--- config.mk ---
export PLATFORM = asap7
export DESIGN_NAME = dispatch_scheduler
export DESIGN_NICKNAME = d
export VERILOG_FILES = /design/src/rtl/dispatch_scheduler.sv
export SDC_FILE = /design/constraint.sdc
export NUM_CORES = 1
export LEC_CHECK = 0
export ABC_AREA = 1
export BUFFER_PORTS_ARGS = -buffer_cell BUFx2_ASAP7_75t_R
export CAP_MARGIN = 20
export CORE_UTILIZATION = 35
export CORNER = TC
export CTS_CLUSTER_SIZE = 8
export DETAILED_ROUTE_END_ITERATION = 16
export PLACE_DENSITY = 0.53
export SLEW_MARGIN = 40
export SYNTH_ARGS = -nofsm -noshare
export SYNTH_HDL_FRONTEND = slang
export SYNTH_SLANG_ARGS = --single-unit
--- constraint.sdc ---
# times in ps, capacitances in fF
create_clock -name clk_in -period 515 [get_ports clk_in]
set_clock_uncertainty 20 [all_clocks]
set_input_delay 25.75 -clock clk_in [delete_from_list [all_inputs] [get_ports clk_in]]
set_output_delay 25.75 -clock clk_in [all_outputs]
set_load 0.5 [all_outputs]
--- src/rtl/dispatch_scheduler.sv ---
// In-order decode->dispatch buffer: releases at most one instruction per cycle when ROB and RS/LSQ credits allow.
// Latency: enqueue at edge E, dispatch strobe at E+1 at the earliest; dec_ready_out drops when the FIFO is full.
module dispatch_scheduler #(
  parameter int QDEPTH   = 4,
  parameter int ROB_SIZE = 16,
  parameter int RS_SIZE  = 16,
  parameter int LSQ_SIZE = 16,
  parameter int LS_LO    = 11,
  parameter int LS_HI    = 18
) (
  input  logic                           clk_in,
  input  logic                           rst_in,
  input  logic                           rdy_in,
  input  logic                           flush_in,
  input  logic                           dec_valid_in,
  output logic                           dec_ready_out,
  input  logic [5:0]                     dec_inst_type_in,
  input  logic [4:0]                     dec_rs1_in,
  input  logic [4:0]                     dec_rs2_in,
  input  logic [4:0]                     dec_rd_in,
  input  logic [31:0]                    dec_imm_in,
  input  logic [31:0]                    dec_pc_in,
  output logic                           disp_en_out,
  output logic [5:0]                     disp_inst_type_out,
  output logic [4:0]                     disp_rs1_out,
  output logic [4:0]                     disp_rs2_out,
  output logic [4:0]                     disp_rd_out,
  output logic [31:0]                    disp_imm_out,
  output logic [31:0]                    disp_pc_out,
  output logic                           disp_is_ls_out,
  input  logic                           rob_free_in,
  input  logic                           rs_free_in,
  input  logic                           lsq_free_in,
  output logic [$clog2(ROB_SIZE+1)-1:0]  rob_credit_out,
  output logic [$clog2(RS_SIZE+1)-1:0]   rs_credit_out,
  output logic [$clog2(LSQ_SIZE+1)-1:0]  lsq_credit_out
);

  localparam int PW   = $clog2(QDEPTH);
  localparam int CW   = $clog2(QDEPTH + 1);
  localparam int ROBW = $clog2(ROB_SIZE + 1);
  localparam int RSW  = $clog2(RS_SIZE + 1);
  localparam int LSQW = $clog2(LSQ_SIZE + 1);

  localparam logic [5:0]      LS_LO_T = 6'(LS_LO);
  localparam logic [5:0]      LS_HI_T = 6'(LS_HI);
  localparam logic [CW-1:0]   QDEPTH_C = CW'(QDEPTH);
  localparam logic [ROBW-1:0] ROB_MAX = ROBW'(ROB_SIZE);
  localparam logic [RSW-1:0]  RS_MAX  = RSW'(RS_SIZE);
  localparam logic [LSQW-1:0] LSQ_MAX = LSQW'(LSQ_SIZE);

  typedef struct packed {
    logic [5:0]  inst_type;
    logic [4:0]  rs1;
    logic [4:0]  rs2;
    logic [4:0]  rd;
    logic [31:0] imm;
    logic [31:0] pc;
    logic        is_ls;
  } entry_t;

  // Net credit update with saturation; underflow is prevented by the go condition.
  function automatic int credit_next(input int cur, input int max, input logic inc, input logic dec);
    int n;
    n = cur + int'(inc) - int'(dec);
    return (n > max) ? max : n;
  endfunction

  entry_t          mem_q [QDEPTH];
  logic [PW-1:0]   head_q, head_d, tail_q, tail_d;
  logic [CW-1:0]   count_q, count_d;
  logic [ROBW-1:0] rob_credit_q, rob_credit_d;
  logic [RSW-1:0]  rs_credit_q, rs_credit_d;
  logic [LSQW-1:0] lsq_credit_q, lsq_credit_d;
  entry_t          disp_q, disp_d;
  logic            disp_en_q, disp_en_d;

  entry_t enq_ent;
  entry_t head_ent;
  logic   enq;
  logic   go;
  logic   credit_ok;

  assign dec_ready_out = (count_q < QDEPTH_C);
  assign enq           = dec_valid_in && dec_ready_out && rdy_in && !flush_in;
  assign head_ent      = mem_q[head_q];

  always_comb begin
    enq_ent           = '0;
    enq_ent.inst_type = dec_inst_type_in;
    enq_ent.rs1       = dec_rs1_in;
    enq_ent.rs2       = dec_rs2_in;
    enq_ent.rd        = dec_rd_in;
    enq_ent.imm       = dec_imm_in;
    enq_ent.pc        = dec_pc_in;
    enq_ent.is_ls     = (dec_inst_type_in >= LS_LO_T) && (dec_inst_type_in <= LS_HI_T);
  end

  assign credit_ok = (rob_credit_q != '0) &&
                     (head_ent.is_ls ? (lsq_credit_q != '0) : (rs_credit_q != '0));
  assign go        = (count_q != '0) && rdy_in && !flush_in && credit_ok;

  always_comb begin
    head_d       = head_q;
    tail_d       = tail_q;
    count_d      = count_q;
    rob_credit_d = rob_credit_q;
    rs_credit_d  = rs_credit_q;
    lsq_credit_d = lsq_credit_q;
    disp_d       = disp_q;
    disp_en_d    = 1'b0;
    if (rdy_in) begin
      if (flush_in) begin
        head_d       = '0;
        tail_d       = '0;
        count_d      = '0;
        rob_credit_d = ROB_MAX;
        rs_credit_d  = RS_MAX;
        lsq_credit_d = LSQ_MAX;
      end else begin
        if (go) begin
          head_d    = head_q + PW'(1);
          disp_d    = head_ent;
          disp_en_d = 1'b1;
        end
        if (enq) begin
          tail_d = tail_q + PW'(1);
        end
        count_d      = count_q + CW'(enq) - CW'(go);
        rob_credit_d = ROBW'(credit_next(int'(rob_credit_q), ROB_SIZE, rob_free_in, go));
        rs_credit_d  = RSW'(credit_next(int'(rs_credit_q), RS_SIZE, rs_free_in,
                                        go && !head_ent.is_ls));
        lsq_credit_d = LSQW'(credit_next(int'(lsq_credit_q), LSQ_SIZE, lsq_free_in,
                                         go && head_ent.is_ls));
      end
    end
  end

  always_ff @(posedge clk_in or negedge rst_in) begin
    if (!rst_in) begin
      head_q       <= '0;
      tail_q       <= '0;
      count_q      <= '0;
      rob_credit_q <= ROB_MAX;
      rs_credit_q  <= RS_MAX;
      lsq_credit_q <= LSQ_MAX;
      disp_q       <= '0;
      disp_en_q    <= 1'b0;
    end else begin
      head_q       <= head_d;
      tail_q       <= tail_d;
      count_q      <= count_d;
      rob_credit_q <= rob_credit_d;
      rs_credit_q  <= rs_credit_d;
      lsq_credit_q <= lsq_credit_d;
      disp_q       <= disp_d;
      disp_en_q    <= disp_en_d;
    end
  end

  // Payload storage needs no reset: occupancy is tracked by count_q alone.
  always_ff @(posedge clk_in) begin
    if (enq) begin
      mem_q[tail_q] <= enq_ent;
    end
  end

  assign disp_en_out        = disp_en_q;
  assign disp_inst_type_out = disp_q.inst_type;
  assign disp_rs1_out       = disp_q.rs1;
  assign disp_rs2_out       = disp_q.rs2;
  assign disp_rd_out        = disp_q.rd;
  assign disp_imm_out       = disp_q.imm;
  assign disp_pc_out        = disp_q.pc;
  assign disp_is_ls_out     = disp_q.is_ls;
  assign rob_credit_out     = rob_credit_q;
  assign rs_credit_out      = rs_credit_q;
  assign lsq_credit_out     = lsq_credit_q;

endmodule

==> flow_summary.yaml, run 1 <==
synthesis:
  avgSynthCellArea_sq_um: 0.135
  ys_types: 34
  synth_top_area_share_pct: 34.1
  ys_ff_latch: 453
  synth_seq_area_share_pct: 48.1
  ys.flop_type: "DFFHQNx1"
  ys_warn_count: 1
  synth_most_common_cell: "NOR2x1"
  syn_inst: 2186
  async_flop_share_pct: 24.1
  synth_top_cells_by_area: "DFFHQNx1 34%, DFFASRHQNx1 14%, NOR2x1 13%, AO21x1 13%, NAND2x1 8.3%"
  yosysTopAreaCell: "DFFHQNx1"
  yosys-top-cells-count: "437 x NOR2x1, 434 x AO21x1, 344 x DFFHQNx1, 280 x NAND2x1, 150 x BUFx2"
  synth_area_sq_um: 294
clocking:
  root_buffer: "BUFx8"
  htree_levels: 3
  tritoncts: "built"
  clockBufferDepth: 3
  path_clk_slew_ps: 10
  post_cts_resize_count: 0
  cts_buffers: 66
  clock_sinks: 453
  clock_latency_ps: 95
sta:
  hold_viol: 0
  worst_pin_slew_ps: 197
  slew_headroom_pct: 38.4
  fin_tns_setup_ps: 0
  final_max_slew_viol_count: 0
  fin_crit_sh_pct: 96.9
  maxClockFrequency_mhz: 2000
  hold-worst-slack_ps: 6.91
  finalCriticalPeriod_ps: 499
  setup_violations: 0
status:
  outcome: "complete, no violations"
detailed_routing:
  drt_iter0_drc: 317
  vias: 21200
  wl_per_cell_um: 2.00
  drtAntennaViolNets: 0
  firstDrtPassIters: 4
  viasPerCell: 6.56
  drc: 0
  wirelength_um: 6450
worst_setup_path:
  crit_required_ps: 565
  setup.worst_path.start_class: "flop"
  critical_path_arrival_ps: 549
  cp-end-kind: "flop"
  path_class: "reg -> reg"
  cp_max_fo: 5
layout:
  nNetsFinal: 3012
  n_antenna_cell: 0
  drive_gt1_share_pct: 29.4
  area_growth_pct: 28.6
  layout.cells.non_filler: 3228
  finish.utilization_pct: 45.3
power:
  power.leakage_nw: 309
  finalPower_w: 0.00564
  cellPowerDensity_nw_per_um2: 14900
  ir_worst_vdd_v: 0.00446
placement:
  dp_cells: 2636
  hpwl_um: 3780
  io_buffers: 195
  gp_congestion: 0.539
hold_path:
  hold_path.class: "in -> reg"
global_routing:
  grt_max_degree: 129
  grt_pass1_wl_um: 10300
  grt-ovfl-total: 0
  track_usage_pct: 8.09
  grt_pass1_vias: 20700
floorplanning:
  die_w_um: 31.0
  num_rows: 107
  initial_utilization_pct: 35.2
  pin_count: 196
  fp.dieArea_sq_um: 961
  die_y_um: 31.0
  core_sq_um: 836
job:
  max-cap-violations: 0
-- flip-flops by register name, summed over array words and instances (netlist names) --
name / count
mem_q: 344
disp_imm_out: 32
disp_pc_out: 32
disp_inst_type_out: 6
disp_rd_out: 5
disp_rs1_out: 5
disp_rs2_out: 5
lsq_credit_out: 5
rob_credit_out: 5
rs_credit_out: 5
count_q: 3
head_q: 2
tail_q: 2
disp_en_out: 1
disp_is_ls_out: 1
-- cells by family (layout without fill, tap and decap cells) --
logic type / Yosys count / after routing / synth area share, %
simple gates: 754 / 754 / 22.7
compound gates: 658 / 658 / 21.8
flops: 453 / 453 / 48.1
buf+inv: 297 / 963 / 6.11
xor+xnor: 19 / 19 / 1.04
fa+ha+maj: 4 / 4 / 0.277
other cells: 1 / 109 / 0.0149
-- critical path, cell delays in order (launching register included) --
cell         delay [ps]
DFFASRHQNx1          67
BUFx6f               30
INVx8                 9
NOR2x1               11
OAI22x1              31
INVx2                24
NAND3x2              31
NOR2x2               20
INVx2                11
AO21x1               23
FAx1                 24
AO32x1               41
XOR2x2               36
AND3x1               26
NAND2x1              12
AOI21x1              16
OAI21x1              22
OAI21x1              17
-- cells in the final DEF, fill, tap and decap left out, types with 9 or more instances in the layout --
cell,count
OA21x2,9
BUFx8,9
BUFx6f,10
DFFASRHQNx1,109
NOR2x1,437
DFFHQNx1,344
TIEHIx1,109
AO32x1,91
BUFx24,12
BUFx16f,65
BUFx3,17
OAI21x1,20
AND3x1,15
INVx1,133
BUFx2,704
XOR2x2,11
AO21x1,434
AOI21x1,97
NAND2x1,280
-- final timing paths --
path	from	depth (start not counted)	slack, ps	endpoint
min in group asynchronous	rst_in	7	18	disp_pc_out[18]
max in group asynchronous	rst_in	8	376	lsq_credit_out[4]
worst max-delay path	head_q[0]	17	16	lsq_credit_out[3]
worst min-delay path	dec_rd_in[3]	6	7	mem_q[2][68]
worst max register to register	head_q[0]	17	16	lsq_credit_out[3]
worst min register to register	disp_is_ls_out	1	43	disp_is_ls_out
-- where the power goes --
part	leakage, nW	switching [W]	total, W	internal [W]
Sequential	96.7	0.000401	0.00230	0.00190
Combinational	175	0.000817	0.00191	0.00109
Clock	37.1	0.000476	0.00144	0.000959
-- through the flow --
step,setup WS [ps],area [sq um]
5_1_grt,-0.912,379
3_3_place_gp,10.4,314
2_1_floorplan,38.3,299
6_report,16.2,379
4_1_cts,0.447,376
3_5_place_dp,-0.590,317
-- layer usage --
metal / GRT usage [%] / vias up / wire length (um)
M7: 0 / - / 0
M6: 0 / 0 / 0
M5: 1.91 / 0 / 174
M4: 1.86 / 183 / 444
M3: 16.4 / 837 / 3090
M2: 19.3 / 11600 / 2750
M1: - / 8512 / -
-- layout make-up --
type	instances	area, sq um
Clock inverter	1	0.146
Sequential cell	453	142
Multi-Input combinational cell	1435	135
Clock buffer	112	24.6
Inverter	139	6.30
Timing Repair Buffer	711	58.6
Fill cell	4251	458
Tap cell	268	7.81
Tie cell	109	4.77
-- what timing repair did --
action | 4_1_cts | 5_1_grt
setup buffers | 0 | 5
setup endpoints to repair | 0 | 5
hold buffers | 470 | 0
endpoints found under the hold margin | 476 | 0
Note: power is estimated with default switching activity, not from simulation.
==> run 2: changes to the inputs <==
--- a/config.mk
+++ b/config.mk
@@ -5,7 +5,6 @@
 export SDC_FILE = /design/constraint.sdc
 export NUM_CORES = 1
 export LEC_CHECK = 0
-export ABC_AREA = 1
 export BUFFER_PORTS_ARGS = -buffer_cell BUFx2_ASAP7_75t_R
 export CAP_MARGIN = 20
 export CORE_UTILIZATION = 35
==> constraint.sdc (replaced) <==
# times in ps, capacitances in fF
create_clock -name clk_in -period 540 [get_ports clk_in]
set_clock_uncertainty 20 [all_clocks]
set_input_delay 27 -clock clk_in [delete_from_list [all_inputs] [get_ports clk_in]]
set_output_delay 27 -clock clk_in [all_outputs]
set_load 0.5 [all_outputs]
==> run 2 against run 1 <==
Sequential cell count is the same; synthesized cell count grew 3.3%; clock-buffer cell count shrank 4; via count grew 1.9%; area after synthesis grew 0.29%; largest power group is now combinational logic.
==> flow_summary.yaml, run 2 <==
layout:
  fin_area_sq_um: 377
  layout_common_cells: "697 x BUFx2, 353 x AO21x1, 351 x NOR2x1, 344 x DFFHQNx1, 295 x INVx1"
  final_common_cell: "BUFx2"
  fill_cells: 4246
  drive_gt1_share_pct: 37.5
  largest-register: "mem_q"
  area_growth_pct: 27.7
  largest_register_ffs: 344
  nNetsFinal: 3087
  layout.cells.non_filler: 3301
  n_antenna_cell: 0
worst_setup_path:
  r2r_cells: 15
  crit_required_ps: 593
  rrSetupSlack_ps: 15
  crit_family: "simple AND/OR/NAND/NOR gates"
  path_depth: 15
  cp-end-kind: "flop"
  cp_common_cell: "OR2x2"
  path_class: "reg -> reg"
  crit_chain: "AND3x1, OR4x2, AOI211x1, AOI21x1, OR2x2, FAx1, INVx1, OR4x1, OA21x2, XNOR2x2, OR2x2, OA31x2, NOR2x1, AO22x2, BUFx2"
  cp_max_fo: 6
  slowest_delay_ps: 66
  setup.worst_path.start_class: "flop"
  r2r_end: "lsq_credit_out[0]"
  critical_path_arrival_ps: 578
  cpMaxStageDelayCell: "DFFASRHQNx1"
  critical_path_buf_inv_count: 2
  r2r_start: "count_q[0]"
sta:
  maxClockFrequency_mhz: 1900
  hold-worst-slack_ps: 6.15
  finalCriticalPeriod_ps: 525
  grt_setup_unrepaired: "no"
  fin_crit_sh_pct: 97.2
  setup_violations: 0
  worst_pin_slew_ps: 179
  slew_headroom_pct: 44.0
  layout_setup_ws_ps: 15.0
  hold_viol: 0
  final_max_slew_viol_count: 0
floorplanning:
  fp.dieArea_sq_um: 964
  core_sq_um: 838
  die_y_um: 31.0
  die_w_um: 31.0
  initial_utilization_pct: 35.2
  num_rows: 107
  pin_count: 196
synthesis:
  yosysTopAreaCell: "DFFHQNx1"
  synth_seq_area_share_pct: 48.0
  ys_ff_latch: 453
  synth_top_cells_by_area: "DFFHQNx1 34%, DFFASRHQNx1 14%, AO21x1 10%, NOR2x1 10%, OA211x2 6.8%"
  ys_types: 41
  yosys-top-cells-count: "354 x AO21x1, 352 x NOR2x1, 344 x DFFHQNx1, 297 x INVx1, 183 x NAND2x1"
  syn_inst: 2258
  ys.flop_type: "DFFHQNx1"
  synth_most_common_cell: "AO21x1"
  synth_area_sq_um: 295
  async_flop_share_pct: 24.1
  avgSynthCellArea_sq_um: 0.131
  ys_warn_count: 1
  synth_top_area_share_pct: 34.0
clocking:
  htree_levels: 3
  path_clk_slew_ps: 11
  clockBufferDepth: 3
  root_buffer: "BUFx8"
  clock_latency_ps: 96
  clock_sinks: 453
  tritoncts: "built"
  cts_buffers: 66
placement:
  dp_cells: 2718
  hpwl_um: 3840
  place_area_sq_um: 317
  io_buffers: 195
  gp_congestion: 0.547
  pre_cts_ws_ps: -1.72
power:
  p_int_w: 0.00406
  seqPwrFrac_pct: 37.9
  swShare_pct: 30.3
  cellPowerDensity_nw_per_um2: 15400
  net-switching-power_w: 0.00177
  clkPwrFrac_pct: 22.7
  ir_worst_vdd_v: 0.00425
  power.leakage_nw: 308
  power_frac_comb_pct: 39.4
hold_path:
  hold_path.class: "in -> reg"
  min_to: "mem_q[1][53]"
  holdPathStages: 6
  hold_start: "dec_imm_in[20]"
detailed_routing:
  viasPerCell: 6.54
  drt_iter0_drc: 436
  vias: 21600
  drt-m2-wl_um: 2790
  firstDrtPassIters: 4
  drc: 0
  wl_m3_um: 3230
  top_layer: "M5"
  m4_length_um: 435
  drtAntennaViolNets: 0
  wl_per_cell_um: 2.02
  wirelength_um: 6680
global_routing:
  grt-ovfl-total: 0
  grt_pass1_vias: 20500
  track_usage_pct: 8.28
  grt_pass1_wl_um: 10400
  grt_max_degree: 145
job:
  max-cap-violations: 0
status:
  outcome: "complete, no violations"
[run 2: cell types whose count changed after synthesis, moves of 14 or more]
cell,change
AO32x1,-87
AOI21x1,-94
OA211x2,+171
OA21x2,+89
OAI21x1,-14
OR3x1,+88
NOR2x1,-85
NAND2x1,-97
AO21x1,-80
INVx1,+163
[run 2: cell type report]
| cell class | count | area, sq um | area share, % |
|---|---|---|---|
| Timing Repair Buffer | 715 | 57.1 | 15.1 |
| Tie cell | 109 | 4.77 | 1.26 |
| Clock inverter | 3 | 0.437 | 0.116 |
| Multi-Input combinational cell | 1347 | 129 | 34.2 |
| Sequential cell | 453 | 142 | 37.6 |
| Inverter | 298 | 13.1 | 3.47 |
| Tap cell | 268 | 7.81 | 2.07 |
| Clock buffer | 108 | 23.3 | 6.18 |
[run 2: worst min-delay path, stage by stage]
cell    delay [ps]
BUFx2           15
BUFx2           17
BUFx2           17
BUFx2           17
BUFx2           20
AO21x1          21
[run 2: cells by family after synthesis]
family / after synthesis / synth area share [%]
AO/OA/AOI/OAI: 655 / 22.2
XOR/XNOR: 19 / 1.04
adder cells (fa/ha/maj): 4 / 0.277
buffers and inverters: 457 / 8.42
flip-flops: 453 / 48.0
other: 1 / 0.0148
AND/OR/NAND/NOR: 669 / 20.1
[run 2: layer usage]
layer  vias up  track usage [%]
M7           -                0
M6           0                0
M5           0             1.95
M4         202             1.98
M3         880             17.1
M2       11800             19.3
M1        8704                -
[run 2: power by group through the flow]
stage                     combinational, W  clock (W)  sequential (W)
after floorplan                    0.00180          0         0.00220
after global placement             0.00208          0         0.00222
after detailed placement           0.00211          0         0.00223
after CTS                          0.00227    0.00134         0.00221
after global routing               0.00243    0.00138         0.00224
final                              0.00230    0.00132         0.00221
[run 2: worst max path at each step]
stage,start,endpoint,slack (ps)
after floorplan,head_q[0],rob_credit_out[1],4
after global placement,head_q[0],rs_credit_out[1],6
after global routing,count_q[0],lsq_credit_out[0],3
after CTS,head_q[0],rs_credit_out[2],8
after detailed placement,head_q[0],rs_credit_out[1],-2
final,count_q[0],lsq_credit_out[0],15
[run 2: through the flow]
step	TNS [ps]	total power (W)	utilization (%)
after floorplan	0	0.00401	-
after global placement	0	0.00430	37.7
after detailed placement	-1.72	0.00434	37.9
after CTS	0	0.00582	44.8
after global routing	0	0.00604	45.0
final	0	0.00582	45.0
[run 2: repair_timing]
action	CTS	global route
hold endpoints to repair	410	5
setup buffers	0	4
pin swaps	0	1
setup endpoints to repair	2	4
hold buffers	462	2
gates resized for setup	1	1
